**src/rtl/out_port_arbiter.sv**
```systemverilog
// out_port_arbiter: two-way round-robin scheduler for one router output link.
// Arbitrates between the switch-traversal flit and the local injection flit,
// gated by a credit counter that mirrors free slots in the downstream queue,
// and registers the winning flit onto the link.
module out_port_arbiter #(
  parameter int unsigned FLIT_SIZE    = 82,
  parameter int unsigned VALID_BIT    = 81,
  parameter int unsigned INIT_CREDITS = 5,
  parameter int unsigned CREDIT_W     = 3
) (
  input  logic                 clk,
  input  logic                 rst,
  input  logic [FLIT_SIZE-1:0] sw_flit,
  input  logic                 sw_valid,
  output logic                 sw_grant,
  input  logic [FLIT_SIZE-1:0] inj_flit,
  input  logic                 inj_valid,
  output logic                 inj_grant,
  input  logic                 credit_return,
  output logic [FLIT_SIZE-1:0] out_flit,
  output logic                 out_valid,
  output logic [CREDIT_W-1:0]  credits,
  output logic                 credit_err
);

  localparam logic [CREDIT_W-1:0] CRED_MAX = CREDIT_W'(INIT_CREDITS);

  // 0 = switch won the last grant, 1 = inject won the last grant
  logic last;
  logic req_sw;
  logic req_inj;
  logic can_send;
  logic grant_any;

  // Same-cycle arbitration; a tie goes to whoever did not win last time
  always_comb begin
    req_sw    = sw_valid & sw_flit[VALID_BIT];
    req_inj   = inj_valid & inj_flit[VALID_BIT];
    can_send  = (credits != '0);
    sw_grant  = 1'b0;
    inj_grant = 1'b0;
    if (!rst && can_send) begin
      if (req_sw && (!req_inj || last)) begin
        sw_grant = 1'b1;
      end else if (req_inj) begin
        inj_grant = 1'b1;
      end
    end
    grant_any = sw_grant | inj_grant;
  end

  // Link register and round-robin pointer; flit holds when nothing is granted
  always_ff @(posedge clk or posedge rst) begin
    if (rst) begin
      last      <= 1'b1;
      out_valid <= 1'b0;
      out_flit  <= '0;
    end else begin
      out_valid <= grant_any;
      if (grant_any) begin
        last     <= inj_grant;
        out_flit <= sw_grant ? sw_flit : inj_flit;
      end
    end
  end

  // Credit counter: grant consumes, return restores, overlap cancels
  always_ff @(posedge clk or posedge rst) begin
    if (rst) begin
      credits    <= CRED_MAX;
      credit_err <= 1'b0;
    end else begin
      case ({grant_any, credit_return})
        2'b10: credits <= credits - CREDIT_W'(1);
        2'b01: begin
          if (credits == CRED_MAX) begin
            credit_err <= 1'b1;
          end else begin
            credits <= credits + CREDIT_W'(1);
          end
        end
        default: credits <= credits;
      endcase
    end
  end

endmodule

```
**config.mk**
```make
export PLATFORM = ihp-sg13g2
export DESIGN_NAME = out_port_arbiter
export DESIGN_NICKNAME = d
export VERILOG_FILES = /design/src/rtl/out_port_arbiter.sv
export SDC_FILE = /design/constraint.sdc
export NUM_CORES = 1
export LEC_CHECK = 0
export BUFFER_PORTS_ARGS = -buffer_cell sg13g2_buf_2
export CAP_MARGIN = 20
export CORE_MARGIN = 25
export CORE_UTILIZATION = 48
export DETAILED_ROUTE_END_ITERATION = 16
export PLACE_DENSITY = 0.82
export SLEW_MARGIN = 0
export SYNTH_ARGS = -nofsm -noshare
export SYNTH_HDL_FRONTEND = slang
export SYNTH_SLANG_ARGS = --single-unit
```
**constraint.sdc**
```tcl
create_clock -name clk -period 2.6 [get_ports clk]
set_clock_uncertainty 0.05 [all_clocks]
set_input_delay 0.13 -clock clk [delete_from_list [all_inputs] [get_ports clk]]
set_output_delay 0.13 -clock clk [all_outputs]
set_load 0.02 [all_outputs]
```
==> impl_metrics.prom, run 1 <==
# TYPE chip_impl_metric gauge
chip_impl_metric{name="cts_htree_levels",unit=""} 4
chip_impl_metric{name="clk_transition_reported_paths",unit="ns"} 0.04
chip_impl_metric{name="area_taken_by_flip_flops_and_latches",unit="µm²"} 4311
chip_impl_metric{name="share_comb_of_total_power",unit=""} 0.418
chip_impl_metric{name="floorplan.tapcells",unit=""} 0
chip_impl_metric{name="post_synth_and_or_nand_nor_area_fraction",unit=""} 0.4122
chip_impl_metric{name="syn_to_final_growth",unit="%"} 60.14
chip_impl_metric{name="post_cts.repair.setup_buffers",unit=""} 0
chip_impl_metric{name="postRouteAntennaNets",unit=""} 0
chip_impl_metric{name="fin_crit",unit="ns"} 2.064
chip_impl_info{name="synth_most_common_cell",value="nor2_1"} 1
chip_impl_metric{name="synth_xor_area_frac",unit=""} 0
chip_impl_metric{name="timing_worst_slew_pin_value",unit="ns"} 0.4258
chip_impl_metric{name="fanout_violations",unit=""} 1
chip_impl_metric{name="clock_tree.buffer_depth",unit=""} 2
chip_impl_metric{name="yosys_register_bits",unit=""} 88
chip_impl_metric{name="clk-insertion-delay-late",unit="ns"} 0.33
chip_impl_metric{name="first_global_vias",unit=""} 5355
chip_impl_info{name="status",value="complete, but fails checks"} 1
chip_impl_metric{name="ios",unit=""} 258
chip_impl_metric{name="slew_headroom",unit=""} 0.8302
chip_impl_metric{name="power.net_switching",unit="mW"} 1.825
chip_impl_metric{name="final_cell_count_no_fill",unit=""} 957
chip_impl_info{name="top_signal_layer_used",value="Metal4"} 1
chip_impl_metric{name="yosys.cell_types.count",unit=""} 23
chip_impl_info{name="critical_path.startpoint",value="credits[1]"} 1
chip_impl_metric{name="final_hold_viol_count",unit=""} 0
chip_impl_metric{name="mappedNetlistNets",unit=""} 654
chip_impl_metric{name="fin_crit_sh",unit=""} 0.7938
chip_impl_metric{name="route.vias.total",unit=""} 5223
chip_impl_metric{name="power.density_cell_area",unit="nW/µm²"} 464.2
chip_impl_metric{name="power.switching_fraction",unit=""} 0.2822
chip_impl_metric{name="dr.first_iter.drc_count",unit=""} 390
chip_impl_info{name="grt_setup_unrepaired",value="no"} 1
chip_impl_metric{name="cts_buffers",unit=""} 17
chip_impl_metric{name="synthDominantCellAreaShare",unit=""} 0.4956
chip_impl_metric{name="post_cts.resized_instances",unit=""} 0
chip_impl_metric{name="power.clock.fraction",unit=""} 0.128
chip_impl_metric{name="place_congestion",unit=""} 0.5993
chip_impl_metric{name="setup-violations-final",unit=""} 0
chip_impl_metric{name="finalNetCount",unit=""} 1120
chip_impl_metric{name="postSynthCellCount",unit=""} 485
chip_impl_metric{name="finalMaxSlewViolations",unit=""} 0
chip_impl_metric{name="final_util",unit=""} 0.7862
chip_impl_metric{name="detail_route.wirelength.metal2",unit="µm"} 16430
chip_impl_info{name="root_buffer_cell",value="buf_4"} 1
chip_impl_metric{name="yosysWarnings",unit=""} 1
chip_impl_metric{name="global_route.usage.total",unit=""} 0.1120
chip_impl_metric{name="grt_antenna_before_repair",unit=""} 0
chip_impl_metric{name="global_route_wire_length_before_repair",unit="µm"} 41940
chip_impl_metric{name="total_leakage_power",unit="nW"} 390.3
chip_impl_info{name="critical_path.endpoint_type",value="flop"} 1
chip_impl_info{name="synth.cells.most_frequent",value="175 x nor2_1, 88 x dfrbpq_1, 79 x nor3_2"} 1
chip_impl_metric{name="max_clock_freq",unit="GHz"} 0.4845
chip_impl_metric{name="peakVddDrop",unit="V"} 0.005161
chip_impl_info{name="most_area_hungry_cell_type_in_the_yosys_netlist",value="dfrbpq_1"} 1
chip_impl_metric{name="antenna_cells_inserted",unit=""} 0
chip_impl_metric{name="metal4WireLength",unit="µm"} 1230
chip_impl_metric{name="std_cell_rows",unit=""} 35
chip_impl_metric{name="avgRoutedWirePerCell",unit="µm"} 30.36
chip_impl_info{name="ys.flop_type",value="dfrbpq_1"} 1
chip_impl_metric{name="cp_max_fo",unit=""} 8
chip_impl_metric{name="multi_input_comb_area",unit="µm²"} 3747
chip_impl_info{name="tritoncts_clock_tree",value="done"} 1
chip_impl_info{name="crit-reg2reg-launch",value="credits[1]"} 1
chip_impl_metric{name="dp_cells",unit=""} 769
chip_impl_info{name="worstSetupPathType",value="reg2reg"} 1
chip_impl_metric{name="synthesis.area",unit="µm²"} 8698
chip_impl_metric{name="drcViolationCount",unit=""} 0
chip_impl_metric{name="worst-endpoint-required",unit="ns"} 2.76
chip_impl_info{name="worstSetupStartpointType",value="flop"} 1
chip_impl_metric{name="cts_sinks",unit=""} 88
chip_impl_metric{name="drtPass1Iterations",unit=""} 4
chip_impl_metric{name="finalPower",unit="mW"} 6.466
chip_impl_info{name="hold_path.startpoint",value="sw_flit[81]"} 1
chip_impl_metric{name="cellInternalPower",unit="mW"} 4.641
chip_impl_metric{name="muxShareOfSynthArea",unit=""} 0.008344
chip_impl_metric{name="place_hpwl",unit="µm"} 19980
chip_impl_metric{name="die_height",unit="µm"} 184.6
chip_impl_metric{name="die_area",unit="µm²"} 34080
chip_impl_info{name="largest_family_of_logic_cells_by_synthesized_area",value="simple AND/OR/NAND/NOR gates"} 1
chip_impl_metric{name="buffer_ports.inserted",unit=""} 257
chip_impl_metric{name="routed_via_density",unit=""} 5.458
chip_impl_metric{name="synth_area_per_cell",unit="µm²"} 17.93
chip_impl_metric{name="synth-compound-area-share",unit=""} 0.01022
chip_impl_metric{name="fraction_of_final_layout_cells_with_drive_strength_greater_than_1",unit=""} 0.4451
chip_impl_metric{name="drt-total-wl",unit="µm"} 29060
chip_impl_metric{name="seq_power_share",unit=""} 0.453
chip_impl_info{name="min_path_type",value="in2reg"} 1
chip_impl_metric{name="synth_sequential_area_ratio",unit=""} 0.4956
chip_impl_metric{name="overflow",unit=""} 0
chip_impl_metric{name="worstPathArrival",unit="ns"} 2.22
chip_impl_metric{name="wl_metal3",unit="µm"} 11400
chip_impl_info{name="dominant_cells_by_area_after_synthesis",value="dfrbpq_1 50%, nor3_2 15%, nor2_1 15%"} 1
chip_impl_metric{name="hold_ws",unit="ns"} 0.04745
chip_impl_metric{name="final.fill_count",unit=""} 649
chip_impl_metric{name="final_tns_setup",unit="ns"} 0
chip_impl_metric{name="start_util",unit=""} 0.4909
chip_impl_metric{name="cap_viol_max_count",unit=""} 0
chip_impl_metric{name="grt_start_max_net_pins",unit=""} 17
chip_impl_metric{name="fp.dieW",unit="µm"} 184.6
chip_impl_info{name="violations_in_the_final_reports",value="max-fanout violations"} 1
chip_impl_metric{name="design.core.area",unit="µm²"} 17720
==> cells by family after synthesis <==
family / after synthesis
compound gates: 9
buf+inv: 34
flops: 88
mux: 4
simple gates: 350
==> layer usage <==
metal	global-route usage	vias up
Metal4	0.001060	0
Metal5	0	-
Metal2	0.3104	2451
Metal3	0.1548	196
Metal1	-	2576
==> worst max-delay path, stage by stage, from the launching register on <==
cell and delay (ns):
dfrbpq_1 0.28, nor2b_1 0.08, a221oi_1 0.39, buf_1 0.27, buf_1 0.28, nor2_2 0.08, nor3_2 0.11, dlygate4sd3_1 0.41
==> what timing repair did <==
item,in CTS,in global routing
hold buffers,161,2
setup endpoints to repair,0,0
endpoints found under the hold margin,82,1
==> path summary, 6_finish.rpt <==
| path | end | slack, ns | depth (start not counted) |
|---|---|---|---|
| min reg2reg | out_flit[81] | 0.26 | 1 |
| min in group asynchronous | out_flit[14] | 0.30 | 3 |
| max in group asynchronous | out_flit[1] | 1.79 | 4 |
| max reg2reg | out_flit[54] | 0.54 | 7 |
| max | out_flit[54] | 0.54 | 7 |
| min | last | 0.05 | 4 |
==> placed cells by master (no fill, tap or decap), drive strengths merged, types with 3 or more instances in the layout <==
cell	count
nand2	4
o21ai	7
mux2	4
buf	329
nand3b	7
dlygate4sd3	163
or2	3
nor2	245
nor3	83
inv	14
dfrbpq	88
nor2b	3
==> layout make-up <==
class / instances / share of cell area
Clock buffer: 17 / 0.02814
Clock inverter: 8 / 0.003126
Multi-Input combinational cell: 363 / 0.2690
Inverter: 6 / 0.002345
Sequential cell: 88 / 0.3095
Timing Repair Buffer: 475 / 0.3879
==> power by group through the flow <==
stage / Combinational, mW / Clock (mW) / Sequential (mW)
floorplan: 0.844 / 0 / 3.24
global placement: 1.85 / 0 / 2.91
detailed placement: 1.89 / 0 / 2.92
CTS: 2.63 / 0.835 / 2.91
global route: 2.88 / 0.891 / 2.98
finish: 2.70 / 0.830 / 2.93
==> state kept, by name, indices dropped and copies added, names as in the netlist <==
register    count
credits         3
credit_err      1
last            1
out_flit       82
out_valid       1
==> metrics by stage <==
stage          area [µm²]  worst slack, ns
2_1_floorplan        8698           0.6907
3_3_place_gp        10830            1.087
3_5_place_dp        10830           0.9732
4_1_cts             13900           0.5839
5_1_grt             13930           0.3735
6_report            13930           0.5362
No activity file was read; power rests on OpenSTA's default activity.
==> run 2, diff against run 1 <==
Clock period 2.6 ns to 2 ns, I/O delays scaled along.
==> run 2 against run 1 <==
Against the previous run: the flow still finishes with violations (max-fanout violations); via count up 0.33%; worst hold slack got worse by 0.023 ns; fmax up 11%; flip-flop and latch count stayed put; critical path type unchanged; largest power group unchanged; highest routed layer unchanged.
==> impl_metrics.prom, run 2 (same netlist as run 1, synthesis figures left out) <==
# TYPE chip_impl_metric gauge
chip_impl_metric{name="max_clock_freq",unit="GHz"} 0.5378
chip_impl_info{name="critical_path_cell_by_cell",value="nor2b_1, a221oi_1, buf_1, buf_1, nor2_2, nor3_2, dlygate4sd3_1"} 1
chip_impl_metric{name="finalPower",unit="mW"} 8.403
chip_impl_info{name="globalRoute.busiestLayer",value="Metal2"} 1
chip_impl_info{name="critPathMostFrequentCell",value="buf_1"} 1
chip_impl_metric{name="final.fill_count",unit=""} 652
chip_impl_info{name="critical_path.endpoint_type",value="flop"} 1
chip_impl_metric{name="final_tns_setup",unit="ns"} 0
chip_impl_metric{name="fin_crit_sh",unit=""} 0.9297
chip_impl_info{name="root_buffer_cell",value="buf_4"} 1
chip_impl_metric{name="fanout_violations",unit=""} 1
chip_impl_metric{name="avgRoutedWirePerCell",unit="µm"} 30.44
chip_impl_metric{name="timing_worst_slew_pin_value",unit="ns"} 0.3840
chip_impl_metric{name="grt_use_metal3",unit=""} 0.1557
chip_impl_metric{name="drtPass1Iterations",unit=""} 4
chip_impl_metric{name="fin_crit",unit="ns"} 1.859
chip_impl_info{name="registers.top_by_ff_count",value="out_flit"} 1
chip_impl_metric{name="fp.dieW",unit="µm"} 184.6
chip_impl_metric{name="grt_start_max_net_pins",unit=""} 17
chip_impl_metric{name="global_route_wire_length_before_repair",unit="µm"} 42520
chip_impl_metric{name="place_hpwl",unit="µm"} 20130
chip_impl_metric{name="syn_to_final_growth",unit="%"} 60.87
chip_impl_info{name="violations_in_the_final_reports",value="max-fanout violations"} 1
chip_impl_metric{name="seq_power_share",unit=""} 0.454
chip_impl_metric{name="dr.first_iter.drc_count",unit=""} 307
chip_impl_info{name="layout_common_cells",value="260 x buf_2, 175 x nor2_1, 163 x dlygate4sd3_1"} 1
chip_impl_metric{name="worstPathArrival",unit="ns"} 2.02
chip_impl_metric{name="drcViolationCount",unit=""} 0
chip_impl_metric{name="fraction_of_final_layout_cells_with_drive_strength_greater_than_1",unit=""} 0.4449
chip_impl_metric{name="largest_register_ffs",unit=""} 82
chip_impl_metric{name="route.vias.total",unit=""} 5240
chip_impl_metric{name="worstRegToRegCells",unit=""} 7
chip_impl_metric{name="first_global_vias",unit=""} 5447
chip_impl_info{name="top_regs",value="out_flit: 82 flops, credits: 3 flops"} 1
chip_impl_metric{name="floorplan.tapcells",unit=""} 0
chip_impl_metric{name="die_area",unit="µm²"} 34080
chip_impl_info{name="status",value="complete, but fails checks"} 1
chip_impl_metric{name="grtUsagemetal4",unit=""} 0.006094
chip_impl_metric{name="timing.critical_path.slowest_cell_delay",unit="ns"} 0.40
chip_impl_metric{name="setup_ws",unit="ns"} 0.1405
chip_impl_info{name="min_path_type",value="in2reg"} 1
chip_impl_metric{name="peakVddDrop",unit="V"} 0.005936
chip_impl_metric{name="detailedPlace.worstSlack",unit="ns"} 0.5393
chip_impl_info{name="grt_setup_unrepaired",value="no"} 1
chip_impl_metric{name="share_comb_of_total_power",unit=""} 0.417
chip_impl_metric{name="cts_htree_levels",unit=""} 4
chip_impl_metric{name="routed_via_density",unit=""} 5.447
chip_impl_metric{name="design.core.area",unit="µm²"} 17720
chip_impl_metric{name="start_util",unit=""} 0.4909
chip_impl_info{name="worstSetupStartpointType",value="flop"} 1
chip_impl_metric{name="buffer_ports.inserted",unit=""} 257
chip_impl_metric{name="total_leakage_power",unit="nW"} 388.6
chip_impl_info{name="layout_commonest_cell",value="buf_2"} 1
chip_impl_metric{name="cellInternalPower",unit="mW"} 6.042
chip_impl_metric{name="ios",unit=""} 258
chip_impl_metric{name="cap_viol_max_count",unit=""} 0
chip_impl_metric{name="metal2_demand_to_capacity_share_in_global_routing",unit=""} 0.3107
chip_impl_info{name="timing.critical_path.slowest_stage_cell",value="dlygate4sd3_1"} 1
chip_impl_metric{name="antenna_cells_inserted",unit=""} 0
chip_impl_metric{name="final_hold_viol_count",unit=""} 0
chip_impl_metric{name="overflow",unit=""} 0
chip_impl_metric{name="std_cell_rows",unit=""} 35
chip_impl_metric{name="power.clock.fraction",unit=""} 0.129
chip_impl_metric{name="place_congestion",unit=""} 0.6130
chip_impl_info{name="tritoncts_clock_tree",value="done"} 1
chip_impl_info{name="worstSetupPathType",value="reg2reg"} 1
chip_impl_metric{name="finalMaxSlewViolations",unit=""} 0
chip_impl_metric{name="power.net_switching",unit="mW"} 2.361
chip_impl_metric{name="power.density_cell_area",unit="nW/µm²"} 600.5
chip_impl_metric{name="clock_tree.buffer_depth",unit=""} 2
chip_impl_metric{name="grt_antenna_before_repair",unit=""} 0
chip_impl_metric{name="cp_max_fo",unit=""} 8
chip_impl_metric{name="setup-violations-final",unit=""} 0
chip_impl_metric{name="power.switching_fraction",unit=""} 0.2810
chip_impl_metric{name="cts_sinks",unit=""} 88
chip_impl_metric{name="slew_headroom",unit=""} 0.8468
chip_impl_metric{name="drt-total-wl",unit="µm"} 29280
chip_impl_metric{name="global_route.usage.total",unit=""} 0.1134
chip_impl_metric{name="clk_transition_reported_paths",unit="ns"} 0.04
chip_impl_metric{name="whs_path_depth",unit=""} 4
chip_impl_metric{name="postRouteAntennaNets",unit=""} 0
chip_impl_metric{name="die_height",unit="µm"} 184.6
chip_impl_metric{name="cts_buffers",unit=""} 17
chip_impl_metric{name="clk-insertion-delay-late",unit="ns"} 0.33
chip_impl_metric{name="worst-endpoint-required",unit="ns"} 2.16
chip_impl_metric{name="finalNetCount",unit=""} 1125
-- run 2: cell types whose count changed in the layout (fill, tap and decap cells not counted) --
| cell | before | now |
|---|---|---|
| buf_2 | 259 | 260 |
| buf_4 | 2 | 1 |
| buf_8 | 16 | 18 |
| buf_1 | 52 | 55 |
-- run 2: metrics by stage --
stage	cells	hold WS, ns	area, µm²	utilization
final	962	0.02471	13990	0.7898
after global routing	962	0.01575	13990	0.7898
after CTS	960	-0.05205	13960	0.7879
after detailed placement	774	0.2566	10900	0.6150
after global placement	774	0.2486	10900	0.6150
after floorplan	485	0.1315	8698	-
-- run 2: final cells by class --
cell class / count / area [µm²] / area share
multi-input cells: 363 / 3747 / 0.2678
inverters: 6 / 32.66 / 0.002334
clock inverters: 8 / 43.55 / 0.003112
repair buffers: 480 / 5467 / 0.3907
flip-flops and latches: 88 / 4311 / 0.3081
clock buffers: 17 / 391.9 / 0.02801
-- run 2: repair_timing --
| action | in CTS | in global routing |
|---|---|---|
| hold endpoints to repair | 83 | 1 |
| setup buffers | 0 | 0 |
| hold buffers | 161 | 2 |
| gates resized for setup | 0 | 0 |
-- run 2: worst max-delay path, delay by kind of cell (launching register included) --
kind / cells / cell delay (ns)
and+or+nand+nor: 3 / 0.25
buffers and inverters: 3 / 0.91
DFF: 1 / 0.27
AOI/OAI and AO/OA: 1 / 0.27
-- run 2: power groups by stage --
| stage | Sequential [mW] | Clock, mW | Combinational (mW) |
|---|---|---|---|
| 4_1_cts | 3.80 | 1.10 | 3.42 |
| 5_1_grt | 3.88 | 1.17 | 3.73 |
| 6_report | 3.81 | 1.08 | 3.51 |
| 3_3_place_gp | 3.79 | 0 | 2.40 |
| 3_5_place_dp | 3.81 | 0 | 2.46 |
| 2_1_floorplan | 4.21 | 0 | 1.10 |
-- run 2: final timing paths --
kind	start	endpoint	slack, ns
max	credits[1]	out_flit[59]	0.14
min	inj_flit[81]	last	0.02
max reg2reg	credits[1]	out_flit[59]	0.14
min reg2reg	out_flit[81]	out_flit[81]	0.28
max in group asynchronous	rst	out_flit[28]	1.24
min in group asynchronous	rst	out_flit[9]	0.14
-- run 2: layer usage --
layer   wire length [µm]  part of all wire
Metal5                 0                 0
Metal4              1383             0.047
Metal3             11320              0.39
Metal2             16580              0.57
==> run 3, diff against run 2 <==
Settings changed: BUFFER_PORTS_ARGS -buffer_cell sg13g2_buf_2 to -buffer_cell sg13g2_buf_4, SLEW_MARGIN 0 to 20.
==> run 3 against run 2 <==
Against the previous run: the run still ends with max-fanout violations unresolved; combinational power grew 14%; die area stayed put; cell area is 10% higher; register-to-register slack got worse by 0.08 ns; fmax down 3.9%; worst setup slack worse by 0.075 ns; worst hold slack improved by 0.0015 ns; via count increased by 1.9%; utilization rose by 7.9 points; critical path depth stayed put; sequential share of layout area is 2.8 points lower; critical endpoint is now out_flit[69].
==> impl_metrics.prom, run 3 (same netlist as run 1, synthesis figures left out) <==
# TYPE chip_impl_metric gauge
chip_impl_info{name="critPathMostFrequentCell",value="buf_1"} 1
chip_impl_metric{name="global_route_wire_length_before_repair",unit="µm"} 45460
chip_impl_metric{name="power.net_switching",unit="mW"} 2.473
chip_impl_metric{name="place_hpwl",unit="µm"} 20940
chip_impl_metric{name="grt_start_max_net_pins",unit=""} 17
chip_impl_metric{name="first_global_vias",unit=""} 5573
chip_impl_metric{name="drcViolationCount",unit=""} 0
chip_impl_metric{name="fanout_violations",unit=""} 1
chip_impl_info{name="tritoncts_clock_tree",value="done"} 1
chip_impl_metric{name="avgRoutedWirePerCell",unit="µm"} 32.75
chip_impl_metric{name="fraction_of_final_layout_cells_with_drive_strength_greater_than_1",unit=""} 0.4501
chip_impl_metric{name="placedInstanceArea",unit="µm²"} 12240
chip_impl_metric{name="timing.critical_path.slowest_cell_delay",unit="ns"} 0.41
chip_impl_metric{name="overflow",unit=""} 0
chip_impl_metric{name="cp_max_fo",unit=""} 8
chip_impl_metric{name="cts_buffers",unit=""} 17
chip_impl_metric{name="fin_crit_sh",unit=""} 0.9674
chip_impl_metric{name="detail_route.wirelength.metal2",unit="µm"} 18280
chip_impl_info{name="layout_commonest_cell",value="buf_4"} 1
chip_impl_metric{name="power.density_cell_area",unit="nW/µm²"} 579.0
chip_impl_metric{name="final_tns_setup",unit="ns"} 0
chip_impl_metric{name="die_area",unit="µm²"} 34080
chip_impl_metric{name="buffer_ports.inserted",unit=""} 257
chip_impl_metric{name="finalNetCount",unit=""} 1125
chip_impl_metric{name="die_height",unit="µm"} 184.6
chip_impl_info{name="grt_setup_unrepaired",value="no"} 1
chip_impl_metric{name="ios",unit=""} 258
chip_impl_metric{name="floorplan.tapcells",unit=""} 0
chip_impl_info{name="registers.top_by_ff_count",value="out_flit"} 1
chip_impl_metric{name="timing_worst_slew_pin_value",unit="ns"} 0.2733
chip_impl_metric{name="share_comb_of_total_power",unit=""} 0.447
chip_impl_metric{name="route.vias.total",unit=""} 5339
chip_impl_metric{name="clk-insertion-delay-late",unit="ns"} 0.33
chip_impl_metric{name="drtPass1Iterations",unit=""} 4
chip_impl_metric{name="largest_register_ffs",unit=""} 82
chip_impl_metric{name="setup-violations-final",unit=""} 0
chip_impl_metric{name="cap_viol_max_count",unit=""} 0
chip_impl_metric{name="syn_to_final_growth",unit="%"} 77.05
chip_impl_metric{name="global_route.usage.total",unit=""} 0.1217
chip_impl_metric{name="worstPathArrival",unit="ns"} 2.09
chip_impl_metric{name="postLayoutCellArea",unit="µm²"} 15400
chip_impl_metric{name="final_cell_count_no_fill",unit=""} 962
chip_impl_info{name="top_regs",value="out_flit: 82 flops, credits: 3 flops"} 1
chip_impl_info{name="critical_path_cell_by_cell",value="nor2b_1, a221oi_1, buf_1, buf_1, nor2_2, nor3_2, dlygate4sd3_1"} 1
chip_impl_metric{name="drt-total-wl",unit="µm"} 31510
chip_impl_metric{name="total_leakage_power",unit="nW"} 344.1
chip_impl_metric{name="finalPower",unit="mW"} 8.918
chip_impl_metric{name="cellInternalPower",unit="mW"} 6.445
chip_impl_metric{name="wl_metal3",unit="µm"} 12100
chip_impl_metric{name="fp.dieW",unit="µm"} 184.6
chip_impl_metric{name="final.fill_count",unit=""} 512
chip_impl_metric{name="start_util",unit=""} 0.4909
chip_impl_info{name="critical_path.endpoint_type",value="flop"} 1
chip_impl_metric{name="antenna_cells_inserted",unit=""} 0
chip_impl_metric{name="finalMaxSlewViolations",unit=""} 0
chip_impl_info{name="min_path_type",value="in2reg"} 1
chip_impl_metric{name="slew_headroom",unit=""} 0.8910
chip_impl_metric{name="dp_cells",unit=""} 770
chip_impl_metric{name="routed_via_density",unit=""} 5.550
chip_impl_metric{name="fin_crit",unit="ns"} 1.935
chip_impl_metric{name="place_congestion",unit=""} 0.6156
chip_impl_info{name="status",value="complete, but fails checks"} 1
chip_impl_metric{name="clock_tree.buffer_depth",unit=""} 2
chip_impl_metric{name="seq_power_share",unit=""} 0.432
chip_impl_metric{name="peakVddDrop",unit="V"} 0.006237
chip_impl_metric{name="dr.first_iter.drc_count",unit=""} 397
chip_impl_metric{name="design.core.area",unit="µm²"} 17720
chip_impl_metric{name="max_clock_freq",unit="GHz"} 0.5169
chip_impl_metric{name="std_cell_rows",unit=""} 35
chip_impl_metric{name="clk_transition_reported_paths",unit="ns"} 0.04
chip_impl_metric{name="metal4WireLength",unit="µm"} 1125
chip_impl_metric{name="worst-endpoint-required",unit="ns"} 2.16
chip_impl_info{name="layout_common_cells",value="260 x buf_4, 175 x nor2_1, 165 x dlygate4sd3_1"} 1
chip_impl_metric{name="cts_htree_levels",unit=""} 4
chip_impl_metric{name="postRouteAntennaNets",unit=""} 0
chip_impl_metric{name="power.clock.fraction",unit=""} 0.121
chip_impl_metric{name="final_hold_viol_count",unit=""} 0
chip_impl_metric{name="cts_sinks",unit=""} 88
chip_impl_metric{name="grt_antenna_before_repair",unit=""} 0
chip_impl_info{name="worstSetupPathType",value="reg2reg"} 1
chip_impl_metric{name="whs_path_depth",unit=""} 4
chip_impl_info{name="top_signal_layer_used",value="Metal5"} 1
chip_impl_info{name="root_buffer_cell",value="buf_4"} 1
chip_impl_info{name="violations_in_the_final_reports",value="max-fanout violations"} 1
chip_impl_metric{name="multi_input_comb_area",unit="µm²"} 3747
chip_impl_info{name="timing.critical_path.slowest_stage_cell",value="dlygate4sd3_1"} 1
chip_impl_metric{name="worstRegToRegCells",unit=""} 7
chip_impl_info{name="worstSetupStartpointType",value="flop"} 1
chip_impl_metric{name="area_taken_by_flip_flops_and_latches",unit="µm²"} 4311
chip_impl_metric{name="power.switching_fraction",unit=""} 0.2773
-- run 3: power by group through the flow --
stage	Clock [mW]	Sequential, mW	Combinational, mW
CTS	1.09	3.82	3.85
finish	1.08	3.85	3.99
global route	1.17	3.91	4.20
global placement	0	3.81	2.83
detailed placement	0	3.83	2.88
floorplan	0	4.21	1.10
-- run 3: final timing paths --
path / startpoint / endpoint / slack (ns)
max: credits[1] / out_flit[69] / 0.07
min: inj_flit[81] / last / 0.03
max reg2reg: credits[1] / out_flit[69] / 0.07
min reg2reg: out_flit[81] / out_flit[81] / 0.27
max in group asynchronous: rst / out_flit[4] / 1.18
min in group asynchronous: rst / out_flit[77] / 0.07
-- run 3: worst max-delay path, delay by kind of cell (launching register included) --
kind / cells / cell delay [ns]
DFF: 1 / 0.28
buffers and inverters: 3 / 0.97
AOI/OAI and AO/OA: 1 / 0.24
and+or+nand+nor: 3 / 0.27
-- run 3: what timing repair did --
action,4_1_cts,5_1_grt
setup endpoints to repair,0,8
gates resized for setup,0,3
setup buffers,0,2
endpoints found under the hold margin,84,2
hold buffers,161,4
-- run 3: through the flow --
step | setup WS (ns) | hold WS, ns | util
6_report | 0.06528 | 0.02617 | 0.8692
5_1_grt | 0.001710 | 0.04254 | 0.8692
4_1_cts | 0.1500 | -0.05934 | 0.8640
3_5_place_dp | 0.5437 | 0.2528 | 0.6910
3_3_place_gp | 0.6167 | 0.2517 | 0.6910
2_1_floorplan | 0.1207 | 0.1315 | -
-- run 3: per-layer routing --
metal / global-route usage / vias up
Metal4: 0.004769 / 2
Metal2: 0.3377 / 2566
Metal3: 0.1650 / 190
Metal5: 0 / -
Metal1: - / 2581
-- run 3: cell type report --
type                            count  share of cell area
Timing Repair Buffer              480              0.4464
Sequential cell                    88              0.2799
Multi-Input combinational cell    363              0.2433
Clock buffer                       17             0.02545
Clock inverter                      8            0.002828
Inverter                            6            0.002121
